$ cat src/rtl/apple_mini_pkg.sv
// Shared ASCII constants and read-FSM encoding for the Apple-1 keyboard/USB path.
package apple_mini_pkg;

    localparam logic [6:0] NUL    = 7'h00;
    localparam logic [6:0] BS     = 7'h08;
    localparam logic [6:0] LF     = 7'h0A;
    localparam logic [6:0] CR     = 7'h0D;
    localparam logic [6:0] DEL    = 7'h7F;
    localparam logic [6:0] RUBOUT = 7'h5F;

    typedef enum logic [1:0] {
        ST_IDLE    = 2'd0,
        ST_RD      = 2'd1,
        ST_RECOVER = 2'd2
    } rd_state_t;

endpackage

$ cat src/rtl/rx_queue.sv
// Circular character buffer with registered head output and synchronous flush.
// Latency: a push into an empty queue shows on head_dat/head_vld one edge later.
// Backpressure: pops only when head_vld && pop; pushes while full are ignored.
module rx_queue #(
    parameter int DEPTH = 4,
    parameter int WIDTH = 7
) (
    input  logic                   clk,
    input  logic                   reset,
    input  logic                   clear,
    input  logic                   push,
    input  logic [WIDTH-1:0]       push_dat,
    input  logic                   pop,
    output logic [WIDTH-1:0]       head_dat,
    output logic                   head_vld,
    output logic [$clog2(DEPTH):0] count
);
    localparam int AW = $clog2(DEPTH);
    localparam int PW = AW + 1;

    logic [WIDTH-1:0] mem [DEPTH];
    logic [PW-1:0]    wr_ptr, rd_ptr, wr_nxt, rd_nxt, count_nxt;
    logic [WIDTH-1:0] head_nxt;
    logic             do_push, do_pop;

    assign count     = wr_ptr - rd_ptr;
    assign do_push   = push && (count != PW'(DEPTH));
    assign do_pop    = head_vld && pop;
    assign wr_nxt    = wr_ptr + PW'(do_push);
    assign rd_nxt    = rd_ptr + PW'(do_pop);
    assign count_nxt = wr_nxt - rd_nxt;

    // The new head may be the entry being written on this very edge.
    always_comb begin
        head_nxt = head_dat;
        if (count_nxt != '0) begin
            if (do_push && (rd_nxt == wr_ptr)) head_nxt = push_dat;
            else                               head_nxt = mem[rd_nxt[AW-1:0]];
        end
    end

    always_ff @(posedge clk) begin
        if (do_push) mem[wr_ptr[AW-1:0]] <= push_dat;
    end

    always_ff @(posedge clk) begin
        if (reset || clear) begin
            wr_ptr   <= '0;
            rd_ptr   <= '0;
            head_vld <= 1'b0;
            head_dat <= '0;
        end else begin
            wr_ptr   <= wr_nxt;
            rd_ptr   <= rd_nxt;
            head_vld <= (count_nxt != '0);
            head_dat <= head_nxt;
        end
    end

endmodule

$ cat src/rtl/ft245_rx.sv
// FT245 read-strobe engine, Apple-1 keyboard translation and character queue.
// Latency: RXF# fall to RD# low 3 edges; RD# rise (capture) to rx_valid 2 edges.
// Backpressure: no new read starts while the queue is full; rx_ready pops the head.
module ft245_rx
    import apple_mini_pkg::*;
#(
    parameter int DEPTH          = 4,
    parameter int RD_CYCLES      = 2,
    parameter int RECOVER_CYCLES = 3
) (
    input  logic       clk,
    input  logic       reset,
    input  logic       clear,
    input  logic       fifo_rxf,
    output logic       fifo_rd,
    input  logic [7:0] fifo_data,
    output logic [6:0] rx_data,
    output logic       rx_valid,
    input  logic       rx_ready,
    output logic [7:0] drop_count
);
    localparam int CW = 8;
    localparam int QW = $clog2(DEPTH) + 1;

    logic          rxf_meta, rxf_s;
    rd_state_t     state, state_nxt;
    logic [CW-1:0] cyc_cnt, cyc_cnt_nxt;
    logic          rd_done, rec_done, rd_nxt, cap_nxt;
    logic          cap_v, kill, last_cr;
    logic [7:0]    raw;
    logic          raw_msb_unused;
    logic [6:0]    c, xl_dat;
    logic          xl_drop, tr_v;
    logic [6:0]    tr_dat;
    logic [QW-1:0] q_count;

    always_ff @(posedge clk) begin
        if (reset) begin
            rxf_meta <= 1'b1;
            rxf_s    <= 1'b1;
        end else begin
            rxf_meta <= fifo_rxf;
            rxf_s    <= rxf_meta;
        end
    end

    assign rd_done  = (cyc_cnt == CW'(RD_CYCLES - 1));
    assign rec_done = (cyc_cnt == CW'(RECOVER_CYCLES - 1));

    always_ff @(posedge clk) begin
        if (reset) begin
            state   <= ST_IDLE;
            cyc_cnt <= '0;
            fifo_rd <= 1'b1;
            cap_v   <= 1'b0;
            raw     <= '0;
        end else begin
            state   <= state_nxt;
            cyc_cnt <= cyc_cnt_nxt;
            fifo_rd <= rd_nxt;
            cap_v   <= cap_nxt;
            if (cap_nxt) raw <= fifo_data;
        end
    end

    always_comb begin
        state_nxt = state;
        case (state)
            ST_IDLE:    if (!rxf_s && (q_count < QW'(DEPTH))) state_nxt = ST_RD;
            ST_RD:      if (rd_done)  state_nxt = ST_RECOVER;
            ST_RECOVER: if (rec_done) state_nxt = ST_IDLE;
            default:    state_nxt = ST_IDLE;
        endcase
    end

    always_comb begin
        rd_nxt      = (state_nxt != ST_RD);
        cap_nxt     = (state == ST_RD) && rd_done;
        cyc_cnt_nxt = (state_nxt != state) ? '0 : cyc_cnt + CW'(1);
    end

    // A flush during a read lets the pin protocol finish but marks its byte dead.
    always_ff @(posedge clk) begin
        if (reset)                  kill <= 1'b0;
        else if (clear)             kill <= (state != ST_IDLE);
        else if (state == ST_IDLE)  kill <= 1'b0;
    end

    assign c              = raw[6:0];
    assign raw_msb_unused = raw[7];

    always_comb begin
        xl_drop = 1'b0;
        xl_dat  = c;
        if (c == NUL) begin
            xl_drop = 1'b1;
        end else if (c == LF) begin
            if (last_cr) xl_drop = 1'b1;
            else         xl_dat  = CR;
        end else if ((c >= 7'h61) && (c <= 7'h7A)) begin
            xl_dat = c - 7'h20;
        end else if ((c == BS) || (c == DEL)) begin
            xl_dat = RUBOUT;
        end
    end

    always_ff @(posedge clk) begin
        if (reset) begin
            tr_v       <= 1'b0;
            tr_dat     <= '0;
            last_cr    <= 1'b0;
            drop_count <= '0;
        end else begin
            tr_v   <= cap_v && !kill && !clear && !xl_drop;
            tr_dat <= xl_dat;
            if (clear)              last_cr <= 1'b0;
            else if (cap_v && !kill) last_cr <= (c == CR);
            if (cap_v && !kill && !clear && xl_drop) drop_count <= drop_count + 8'd1;
        end
    end

    rx_queue #(
        .DEPTH (DEPTH),
        .WIDTH (7)
    ) u_queue (
        .clk      (clk),
        .reset    (reset),
        .clear    (clear),
        .push     (tr_v),
        .push_dat (tr_dat),
        .pop      (rx_ready),
        .head_dat (rx_data),
        .head_vld (rx_valid),
        .count    (q_count)
    );

endmodule

$ cat config.mk
export PLATFORM = asap7
export DESIGN_NAME = ft245_rx
export DESIGN_NICKNAME = d
export VERILOG_FILES = /design/src/rtl/apple_mini_pkg.sv /design/src/rtl/rx_queue.sv /design/src/rtl/ft245_rx.sv
export SDC_FILE = /design/constraint.sdc
export NUM_CORES = 1
export LEC_CHECK = 0
export BUFFER_PORTS_ARGS = -buffer_cell BUFx3_ASAP7_75t_R
export CORE_UTILIZATION = 45
export CORNER = WC
export DETAILED_ROUTE_END_ITERATION = 10
export PLACE_DENSITY_LB_ADDON = 0.1
export SYNTH_ARGS = -nofsm -noshare
export SYNTH_HDL_FRONTEND = slang
export SYNTH_SLANG_ARGS = --single-unit
$ cat constraint.sdc
# times in ps, capacitances in fF
create_clock -name clk -period 500 [get_ports clk]
set_clock_uncertainty 20 [all_clocks]
set_input_delay 100 -clock clk [delete_from_list [all_inputs] [get_ports clk]]
set_output_delay 100 -clock clk [all_outputs]
set_load 2 [all_outputs]
---- Yosys cells after proc, flatten, opt, wreduce, memory -nomap -nowiden ----
Memories as Yosys holds them, arrays and structs flattened.
Cells that the tools add are included.
cells by class
  add/subtract/negate cells ............... 7
  shift operators ......................... 0
  multiplexer cells ....................... 17
  $mul .................................... 0
  bitwise logic cells ..................... 0
  divide/modulo/power cells ............... 0
  eq/ne operators ......................... 12
  order comparisons ....................... 3
  reduce and logical (&&, ||, !) cells .... 23
operators with widths
  operator             count
  $mux 7               6
  $eq 7x4->1 const B   3
  $add 8x1->8 const B  2
  $logic_and 1x1->1    10
  $eq 8x1->1 const B   1
  $eq 8x2->1 const B   1
  $eq 7x7->1 const B   1
  $ge 7x7->1 const B   1
  $le 7x7->1 const B   1
  $logic_not 7->1      1
  $mux 1               7
  $sub 7x6->7 const B  1
  $add 3x1->3          2
  $mux 2               3
  $pmux 2 s3           1
  $sub 3x3->3          2
  $logic_not 1->1      4
  $reduce_bool 2->1    2
  $reduce_or 2->1      2
  $eq 3x3->1           1
  $lt 3x3->1 const B   1
  $ne 3x3->1 const B   1
  $reduce_bool 3->1    1
  $eq 2x1->1 const B   1
  other kinds (5)      6
storage, ports and cells
  latch bits .............................. 0
  memory bits (writable) .................. 28
  ROM bits ................................ 0
  output and inout bits ................... 17
  word-level logic and storage cells ...... 79
  memories ................................ 1
  bits in registers ....................... 53
memories
  name         words  width  rd ports  clocked after Yosys merged registers in  wr ports  line            text
  u_queue.mem  4      7      1         0                                        1         rx_queue.sv:21  logic [WIDTH-1:0] mem [DEPTH];

---- Logic depth before layout (Yosys ltp) ----
Gate-level depths: netlist (run 1).
  depth after elaboration ................. 7
  gate-level depth with buffers ........... 8

---- By module ----
From an unflattened synthesis (run 1), not the netlist that was laid out.
second synthesis, totals
  cells, all modules ...................... 472
  area total of the unflattened synthesis .. 63.642 µm²
by module, submodules not included
  module    sequential area each (µm²)  times used  cells each  area each (µm²)
  rx_queue  12.247                      1           281         37.573
  ft245_rx  11.372                      1           191         26.069

---- Least setup slack after synthesis (run 1) ----
Ideal clock, no wire load.
  kind .................................... register -> register
  from .................................... reg u_queue.rd_ptr[0]
  to ...................................... reg u_queue.head_dat[0]
  buffers on the path ..................... 0
  arrival ................................. 410.9 ps
  stages on the path, launching flop included .. 7
  setup slack ............................. 40.3 ps
  clock period less this slack ............ 459.7 ps
  data required time ...................... 451.2 ps
  library setup time ...................... 28.8 ps
  path through ............................ DFFHQNx1 -> XNOR2x2 -> AND3x4 -> OR2x2 -> AND4x2 -> OAI21x1 -> AO31x2
on the way
  cells in the longest elaborated chain, start to end .. 6
  elaborated cells on any way between the ends .. 11
RTL lines
  element                 line            text
  from (decl)             rx_queue.sv:22  logic [PW-1:0] wr_ptr, rd_ptr, wr_nxt, rd_nxt, count_nxt;
  from (signal assigned)  rx_queue.sv:54  rd_ptr <= rd_nxt;
  $sub 3x3->3             rx_queue.sv:26  assign count = wr_ptr - rd_ptr;
  $ne 3x3->1              rx_queue.sv:27  assign do_push = push && (count != PW'(DEPTH));
  $logic_and 1x1->1       rx_queue.sv:27
  $add 3x1->3             rx_queue.sv:29  assign wr_nxt = wr_ptr + PW'(do_push);
  $sub 3x3->3             rx_queue.sv:31  assign count_nxt = wr_nxt - rd_nxt;
  $reduce_bool 3->1       rx_queue.sv:36  if (count_nxt != '0) begin
  to (signal assigned)    rx_queue.sv:56  head_dat <= head_nxt;
  to (decl)               rx_queue.sv:14  output logic [WIDTH-1:0] head_dat,
Parallel ways exist; a longest one is shown, timed or not.
A chain may end at the register's enable or synchronous reset.

---- Final worst setup path (run 1) ----
  from .................................... reg u_queue.rd_ptr[0]
  to ...................................... reg u_queue.head_dat[2]
The elaborated chain is that of the path after synthesis.

==> flow_metrics.tcl, run 1 <==
set metrics [dict create \
    rr_endpoint "u_queue.head_dat[2]$_SDFFE_PP0P_" \
    syn-num-nets 436 \
    ant_nets 0 \
    core_um2 130 \
    dp_slack_ps 2.14 \
    final_cell_mix "DFFHQNx1 (81), AOI21x1 (44), AND2x2 (38)" \
    cts_buffers 9 \
    outcome "finished, final reports clean" \
    drive_gt1_frac 0.364 \
    nNetsFinal 470 \
    worstPathRequired_ps 555 \
    mostFrequentLayoutCell "DFFHQNx1" \
    syn2layout_area_growth_pct 9.78 \
    dieHeight_um 13.5 \
    clock_path_buffers 2 \
    cpPeakStageDelay_ps 114 \
    cts_hold_buf 0 \
    placementRows 42 \
    grt_pass1_vias 3541 \
    avgViaCountPerCell 6.86 \
    finalSetupViolCount 0 \
    ys_ff_latch 81 \
    worstSetupEndpointType "flop" \
    wire_per_inst_um 1.87 \
    grt_pass1_wl_um 1660 \
    tns_ps 0 \
    wl_um 1020 \
    clock.fmax_ghz 2.08 \
    hold_viol 0 \
    portBuffers 28 \
    yosys_warnings 1 \
    path_cells "XNOR2x2 > AND3x4 > NOR2x2 > AND5x2 > OR3x1 > AO31x2" \
    htreeDepth 3 \
    finalCoreUtilization 0.502 \
    synth_area_per_cell_um2 0.140 \
    dpl.hpwl_um 779 \
    leakage_uw 0.907 \
    total_power_uw 261 \
    die_w_um 13.5 \
    maxCapViolCount 0 \
    root_buffer "BUFx4" \
    wl_m3_um 511 \
    hold_class "primary input to flop" \
    cts_tree "built" \
    cts_setup_buffers 0 \
    design.die.area_um2 182 \
    vias 3747 \
    initial_utilization 0.457 \
    finalMaxSlewViolations 0 \
    grt_max_degree 17 \
    antenna_cells 0 \
    drc 0 \
    critical_path_class "flop to flop" \
    crit_path_end "u_queue.head_dat[2]$_SDFFE_PP0P_" \
    cp-startpoint "u_queue.rd_ptr[0]$_SDFF_PP0_" \
    mappedNetlistArea_um2 59.3 \
    clock_latency_ps 95 \
    drt_first_iter_violations 92 \
    clock-sinks 81 \
    timing.final.crit_share 0.960 \
    cp.buffers_inverters 0 \
    reg2reg_from "u_queue.rd_ptr[0]$_SDFF_PP0_" \
    routedLengthm2_um 416 \
    setup_slack_ps 19.9 \
    ys_seq_area_frac 0.398 \
    path_delay_family "simple AND/OR/NAND/NOR gates" \
    ios 30 \
    slowest_stage "DFFHQNx1" \
    relSlewSlack 0.580 \
    finalNonFillerCells 546 \
    critPathArrivalTime_ps 535 \
    clk_pin_slew_ps 38 \
    first_pass_iters 2 \
    min_delay_path_depth 2 \
    reg2reg_depth 6 \
    dp_cells 529 \
    power.density_nw_per_um2 4010 \
    ys_types 40 \
    synthCells 423 \
    gp_congestion 0.528 \
    grt_usage 0.0730 \
    rrSetupSlack_ps 20 \
    grt_overflow_total 0 \
    min_period_ps 480 \
    startpoint_type "flop" \
    crit_cells 6 \
    vdd_drop_max_uv 1430 \
    crit_fanout 14 \
    rsz0062_at_grt "no" \
    cts_resized 0 \
    wl_m4_um 63 \
    worst_slew_pin_slew_ps 134 \
]
==> final cells by class <==
type	count	area, um^2
Inverter	39	1.78
Fill cell	655	64.7
Clock inverter	4	0.292
Tap cell	84	2.45
Clock buffer	12	1.36
Sequential cell	81	23.6
Timing Repair Buffer	46	3.85
Multi-Input combinational cell	280	31.8
==> stage by stage <==
step           hold slack [ps]  instance area, um^2
3_5_place_dp              48.4                 63.4
6_report                  12.0                 65.1
3_3_place_gp              47.8                 63.4
5_1_grt                   2.58                 65.1
4_1_cts                   8.59                 65.0
2_1_floorplan             47.4                 59.3
==> layer usage <==
| metal | vias to the layer above | share of wire | global-route usage |
|---|---|---|---|
| M3 | 140 | 0.50 | 0.149 |
| M4 | 25 | 0.062 | 0.0227 |
| M6 | 0 | 0 | 0 |
| M2 | 2043 | 0.41 | 0.155 |
| M1 | 1539 | - | - |
| M5 | 0 | 0.028 | 0.0289 |
| M7 | - | 0 | 0 |
==> sequential cells by signal (all words and copies together), names as in the netlist <==
signal and flops:
cap_v 1, cyc_cnt 8, drop_count 8, fifo_rd 1
kill 1, last_cr 1, raw 7, rxf_meta 1
rxf_s 1, state 2, tr_dat 7, tr_v 1
u_queue.head_dat 7, u_queue.head_vld 1, u_queue.mem 28, u_queue.rd_ptr 3
u_queue.wr_ptr 3
==> cell families (layout without fill, tap and decap cells) <==
group,after synthesis,in the layout,synth area share
flip-flops,81,81,0.398
XOR/XNOR,17,17,0.0467
buffers and inverters,62,101,0.0661
AND/OR/NAND/NOR,148,148,0.236
AO/OA/AOI/OAI,114,114,0.251
adder cells (fa/ha/maj),1,1,0.00221
==> power by group <==
| group | internal (uW) | total (uW) | switching [uW] |
|---|---|---|---|
| Combinational | 6.70 | 14.6 | 7.22 |
| Sequential | 153 | 154 | 1.52 |
| Clock | 40.2 | 92.2 | 52.0 |
==> cells in the mapped netlist <==
master / instances / share of area
AND2x2: 38 / 0.056
AND2x4: 1 / 0.0025
AND3x1: 32 / 0.047
AND3x4: 2 / 0.0069
AND4x1: 5 / 0.0086
AND4x2: 1 / 0.0020
AND5x1: 5 / 0.0098
AND5x2: 1 / 0.0049
AO211x2: 1 / 0.0039
AO21x1: 5 / 0.0074
AO221x1: 2 / 0.0049
AO22x1: 7 / 0.015
AO31x2: 7 / 0.028
AOI211x1: 15 / 0.044
AOI21x1: 44 / 0.086
AOI221x1: 1 / 0.0034
BUFx12f: 1 / 0.0044
BUFx2: 15 / 0.018
BUFx3: 3 / 0.0044
BUFx4f: 2 / 0.0039
BUFx6f: 2 / 0.0049
DFFHQNx1: 81 / 0.40
INVx1: 36 / 0.027
INVx2: 2 / 0.0020
INVx4: 1 / 0.0015
MAJx2: 1 / 0.0022
NAND2x1: 18 / 0.027
NAND3x1: 1 / 0.0027
NOR2x1: 4 / 0.0059
NOR2x2: 1 / 0.0025
OA211x2: 8 / 0.016
OA21x2: 20 / 0.034
OAI21x1: 4 / 0.0079
OR2x2: 8 / 0.012
OR3x1: 23 / 0.034
OR4x1: 5 / 0.0086
OR5x1: 3 / 0.0059
XNOR2x1: 3 / 0.0088
XNOR2x2: 8 / 0.022
XOR2x2: 6 / 0.016
==> worst min path at each step <==
stage	from	end	slack, ps
after global placement	rxf_meta$_SDFF_PP1_	rxf_s$_SDFF_PP1_	48
after CTS	fifo_data[1]	raw[1]$_SDFFE_PP0P_	9
after floorplan	rxf_meta$_SDFF_PP1_	rxf_s$_SDFF_PP1_	47
after detailed placement	rxf_meta$_SDFF_PP1_	rxf_s$_SDFF_PP1_	48
after global routing	fifo_data[1]	raw[1]$_SDFFE_PP0P_	3
final	fifo_data[1]	raw[1]$_SDFFE_PP0P_	12
Power figures use the tool's default switching activity.
==> inputs of run 2 (changes only) <==
--- a/config.mk
+++ b/config.mk
@@ -6,7 +6,7 @@
 export NUM_CORES = 1
 export LEC_CHECK = 0
 export BUFFER_PORTS_ARGS = -buffer_cell BUFx3_ASAP7_75t_R
-export CORE_UTILIZATION = 45
+export CORE_UTILIZATION = 40
 export CORNER = WC
 export DETAILED_ROUTE_END_ITERATION = 10
 export PLACE_DENSITY_LB_ADDON = 0.1
==> run 2 against run 1 <==
Non-clock buffer count is 2 higher. Hold slack better by 0.59 ps. Register-to-register slack better by 2 ps. Clock-buffer cell count grew 1. Sequential cell count is the same. Sequential share of layout area is 0.65 points lower. Via count decreased by 1.8%. Critical path type unchanged. Critical endpoint is now cyc_cnt[3]$_SDFF_PP0_.
==> flow_metrics.tcl, run 2 (synthesized netlist as in run 1, its figures left out) <==
set metrics [dict create \
    rsz0062_at_grt "no" \
    hold_path_end "raw[6]$_SDFFE_PP0P_" \
    cts_hold_buf 0 \
    wl_m3_um 515 \
    antenna_cells 0 \
    ios 30 \
    die_w_um 14.2 \
    cts_resized 0 \
    syn2layout_area_growth_pct 11.8 \
    final_cell_mix "DFFHQNx1 (81), AOI21x1 (44), AND2x2 (38)" \
    largest_register_ffs 28 \
    drc 0 \
    slowest_stage "DFFHQNx1" \
    routedLengthm2_um 412 \
    power.density_nw_per_um2 4530 \
    dp_slack_ps 2.47 \
    clock-sinks 81 \
    reg2reg_depth 6 \
    crit_fanout 11 \
    critical_path_class "flop to flop" \
    grt_usage 0.0674 \
    placementRows 44 \
    min_from "fifo_data[6]" \
    portBuffers 28 \
    drt_first_iter_violations 53 \
    wire_per_inst_um 1.82 \
    grt_pass1_wl_um 1710 \
    core_um2 144 \
    finalSetupViolCount 0 \
    wl_m4_um 56 \
    path_cells "BUFx2 > INVx1 > MAJx2 > XNOR2x2 > AOI221x1 > AND3x1" \
    crit_cells 6 \
    gp_congestion 0.519 \
    whs_ps 12.6 \
    cts_tree "built" \
    grt_max_degree 17 \
    avgViaCountPerCell 6.66 \
    initial_utilization 0.411 \
    outcome "finished, final reports clean" \
    worstPathRequired_ps 555 \
    dpl.hpwl_um 776 \
    vdd_drop_max_uv 1810 \
    setup_slack_ps 22.1 \
    clock_path_buffers 2 \
    cpPeakStageDelay_ps 111 \
    leakage_uw 0.933 \
    clk_pin_slew_ps 39 \
    maxCapViolCount 0 \
    cp.buffers_inverters 2 \
    rr_endpoint "cyc_cnt[3]$_SDFF_PP0_" \
    drive_gt1_frac 0.366 \
    relSlewSlack 0.585 \
    design.die.area_um2 201 \
    nNetsFinal 472 \
    hold_class "primary input to flop" \
    hold_viol 0 \
    critPathArrivalTime_ps 533 \
    path_delay_family "flip-flops" \
    clock_latency_ps 96 \
    vias 3678 \
    grt_pass1_vias 3600 \
    htreeDepth 3 \
    finalMaxSlewViolations 0 \
    grt_overflow_total 0 \
    tns_ps 0 \
    min_period_ps 478 \
    timing.final.crit_share 0.956 \
    ant_nets 0 \
    min_delay_path_depth 2 \
    worst_slew_pin_slew_ps 133 \
    finalCoreUtilization 0.459 \
    reg2reg_from "u_queue.wr_ptr[1]$_SDFF_PP0_" \
    cts_buffers 9 \
    clock.fmax_ghz 2.09 \
    first_pass_iters 4 \
    worstSetupEndpointType "flop" \
    dieHeight_um 14.2 \
    root_buffer "BUFx4" \
    wl_um 1010 \
    mostFrequentLayoutCell "DFFHQNx1" \
    startpoint_type "flop" \
    rrSetupSlack_ps 22 \
]
-- run 2: worst register-to-register path: stages, from the launching register on --
cell,delay (ps)
DFFHQNx1,111
BUFx2,66
INVx1,28
MAJx2,38
XNOR2x2,62
AOI221x1,73
AND3x1,61
-- run 2: timing repair --
| item | in CTS | in global routing |
|---|---|---|
| setup buffers | 0 | 1 |
| hold endpoints to repair | 0 | 0 |
| endpoints found under the setup margin | 0 | 8 |
-- run 2: worst max-delay path by stage --
stage,start,endpoint,slack [ps]
floorplan,u_queue.rd_ptr[0]$_SDFF_PP0_,u_queue.head_dat[0]$_SDFFE_PP0P_,40
global placement,rx_ready,u_queue.head_dat[2]$_SDFFE_PP0P_,5
detailed placement,rx_ready,u_queue.head_dat[2]$_SDFFE_PP0P_,2
CTS,u_queue.rd_ptr[0]$_SDFF_PP0_,u_queue.head_dat[2]$_SDFFE_PP0P_,7
global route,u_queue.wr_ptr[1]$_SDFF_PP0_,cyc_cnt[3]$_SDFF_PP0_,4
finish,u_queue.wr_ptr[1]$_SDFF_PP0_,cyc_cnt[3]$_SDFF_PP0_,22
-- run 2: report_power, final --
part	leakage, uW	switching (uW)	internal [uW]	total, uW
Sequential	0.230	1.44	152	154
Combinational	0.654	7.26	6.73	14.6
Clock	0.0497	55.3	76.4	132
Total	0.933	64.0	236	300
-- run 2: final cells by class --
class,instances,area (um^2)
flip-flops and latches,81,23.6
fillers,758,78.0
clock inverters,3,0.262
multi-input cells,280,31.8
repair buffers,48,3.99
inverters,39,1.78
clock buffers,13,2.30
well taps,88,2.57
-- run 2: per-stage QoR --
stage          total power [uW]  cell area (um^2)  instances
2_1_floorplan               172              59.3        423
3_3_place_gp                175              63.6        535
3_5_place_dp                175              63.6        535
4_1_cts                     303              66.2        551
5_1_grt                     308              66.3        552
6_report                    300              66.3        552
-- run 2: layer usage --
layer  share of wire  GRT usage
M5             0.020     0.0143
M3              0.51      0.138
M6                 0          0
M7                 0          0
M2              0.41      0.146
M4             0.056     0.0290
==> inputs of run 3 (changes only) <==
--- a/config.mk
+++ b/config.mk
@@ -8,8 +8,9 @@
 export BUFFER_PORTS_ARGS = -buffer_cell BUFx3_ASAP7_75t_R
 export CORE_UTILIZATION = 40
 export CORNER = WC
+export CTS_CLUSTER_SIZE = 25
 export DETAILED_ROUTE_END_ITERATION = 10
-export PLACE_DENSITY_LB_ADDON = 0.1
+export PLACE_DENSITY_LB_ADDON = 0.12
 export SYNTH_ARGS = -nofsm -noshare
 export SYNTH_HDL_FRONTEND = slang
 export SYNTH_SLANG_ARGS = --single-unit
==> run 3 against run 2 <==
Combinational power hardly changed. Sequential power about the same. Non-clock buffer count did not move. Die area stayed put. Final cell count unchanged. Register-to-register slack gained 4 ps. Total power decreased by 12%. Global-route usage shrank 0.17 points. Sequential share of layout area rose by 0.48 points. Utilization shrank 0.61 points. Largest cell class unchanged. Highest routed layer unchanged.
==> flow_metrics.tcl, run 3 (synthesized netlist as in run 1, its figures left out) <==
set metrics [dict create \
    outcome "finished, final reports clean" \
    cts_tree "built" \
    clock-sinks 81 \
    slowest_stage "DFFHQNx1" \
    p_clk_frac 0.359 \
    grt_pass1_vias 3484 \
    min_from "fifo_data[4]" \
    dieHeight_um 14.2 \
    path_cells "BUFx2 > INVx1 > MAJx2 > XNOR2x2 > AOI221x1 > AND3x1" \
    clock.fmax_ghz 2.11 \
    hold_class "primary input to flop" \
    rsz0062_at_grt "no" \
    min_period_ps 474 \
    nFillCells 735 \
    leakage_uw 0.911 \
    grt_max_degree 17 \
    worstSetupEndpointType "flop" \
    m2_usage 0.147 \
    worst_slew_pin_slew_ps 132 \
    vdd_drop_max_uv 1120 \
    gp_congestion 0.529 \
    vias 3681 \
    finalMaxSlewViolations 0 \
    p_switching_uw 59.3 \
    die_w_um 14.2 \
    drive_gt1_frac 0.366 \
    ios 30 \
    ant_nets 0 \
    grt_overflow_total 0 \
    hold_viol 0 \
    drt_first_iter_violations 54 \
    first_pass_iters 4 \
    avgViaCountPerCell 6.67 \
    power.density_nw_per_um2 4030 \
    maxCapViolCount 0 \
    cp-startpoint "u_queue.wr_ptr[1]$_SDFF_PP0_" \
    critical_path_class "flop to flop" \
    wire_per_inst_um 1.84 \
    grt_usage 0.0657 \
    placementRows 44 \
    syn2layout_area_growth_pct 10.3 \
    clock_latency_ps 94 \
    portBuffers 28 \
    clock_path_buffers 2 \
    largest_register_ffs 28 \
    finalSetupViolCount 0 \
    htreeDepth 3 \
    initial_utilization 0.411 \
    wl_um 1010 \
    p_int_uw 203 \
    dpl.hpwl_um 774 \
    design.die.area_um2 201 \
    busiest_layer "M2" \
    tns_ps 0 \
    crit_fanout 11 \
    cp.buffers_inverters 2 \
    grt_pass1_wl_um 1650 \
    comb_power_share 0.055 \
    swShare 0.225 \
    nNetsFinal 472 \
    root_buffer "BUFx4" \
    final_cell_mix "DFFHQNx1 (81), AOI21x1 (44), AND2x2 (38)" \
    reg2reg_from "u_queue.wr_ptr[1]$_SDFF_PP0_" \
    cpPeakStageDelay_ps 110 \
    startpoint_type "flop" \
    path_delay_family "flip-flops" \
    critPathArrivalTime_ps 527 \
    antenna_cells 0 \
    timing.final.crit_share 0.948 \
    worstPathRequired_ps 553 \
    whs_ps 14.7 \
    relSlewSlack 0.587 \
    sequentialPowerShare 0.586 \
    m3_usage 0.130 \
    clk_pin_slew_ps 35 \
    drc 0 \
    m4_usage 0.0207 \
    mostFrequentLayoutCell "DFFHQNx1" \
    core_um2 144 \
    cts_buffers 9 \
]
-- run 3: repair_timing --
item | in CTS | in global routing
hold endpoints to repair | 0 | 0
hold buffers | 0 | 0
setup buffers | 0 | 1
resized for setup | 0 | 0
endpoints found under the setup margin | 0 | 8
-- run 3: cell type report --
class	instances	area (um^2)	share of cell area
Inverter	39	1.78	0.0272
Clock inverter	1	0.0729	0.00111
Clock buffer	15	1.62	0.0247
Multi-Input combinational cell	280	31.8	0.486
Tap cell	88	2.57	0.0392
Timing Repair Buffer	48	3.99	0.0610
Sequential cell	81	23.6	0.361
-- run 3: layer usage --
metal / vias up / routed length, um / part of all wire
M1: 1545 / - / -
M2: 2022 / 436 / 0.43
M3: 92 / 502 / 0.50
M4: 22 / 55 / 0.054
M5: 0 / 20 / 0.020
M6: 0 / 0 / 0
M7: - / 0 / 0
-- run 3: worst register-to-register path, delay by kind of cell, from the launching register on --
family                   cells  stage delay, ps
AO/OA/AOI/OAI                1              71
XOR/XNOR                     1              60
adder cells (fa/ha/maj)      1              38
buffers and inverters        2              94
flip-flops                   1             110
AND/OR/NAND/NOR              1              61
-- run 3: path summary, 6_finish.rpt --
kind / to / slack (ps) / depth (start not counted)
max: cyc_cnt[4]$_SDFF_PP0_ / 26 / 6
min: raw[4]$_SDFFE_PP0P_ / 15 / 2
max reg2reg: cyc_cnt[4]$_SDFF_PP0_ / 26 / 6
min reg2reg: rxf_s$_SDFF_PP1_ / 42 / 1
-- run 3: power by group through the flow --
stage	combinational, uW	sequential (uW)	clock (uW)
5_1_grt	15.5	154	101
2_1_floorplan	10.8	161	0
3_5_place_dp	14.7	161	0
4_1_cts	14.7	154	96.6
6_report	14.6	154	94.5
3_3_place_gp	14.6	161	0
-- run 3: metrics by stage --
step                      cells   util  cell area [um^2]  setup slack [ps]  power, uW
after floorplan             423      -              59.3              40.3        172
after global placement      535  0.441              63.6              5.62        175
after detailed placement    535  0.441              63.6              3.37        175
after CTS                   551  0.452              65.3              10.1        266
after global routing        552  0.453              65.4              2.20        271
final                       552  0.453              65.4              25.9        264
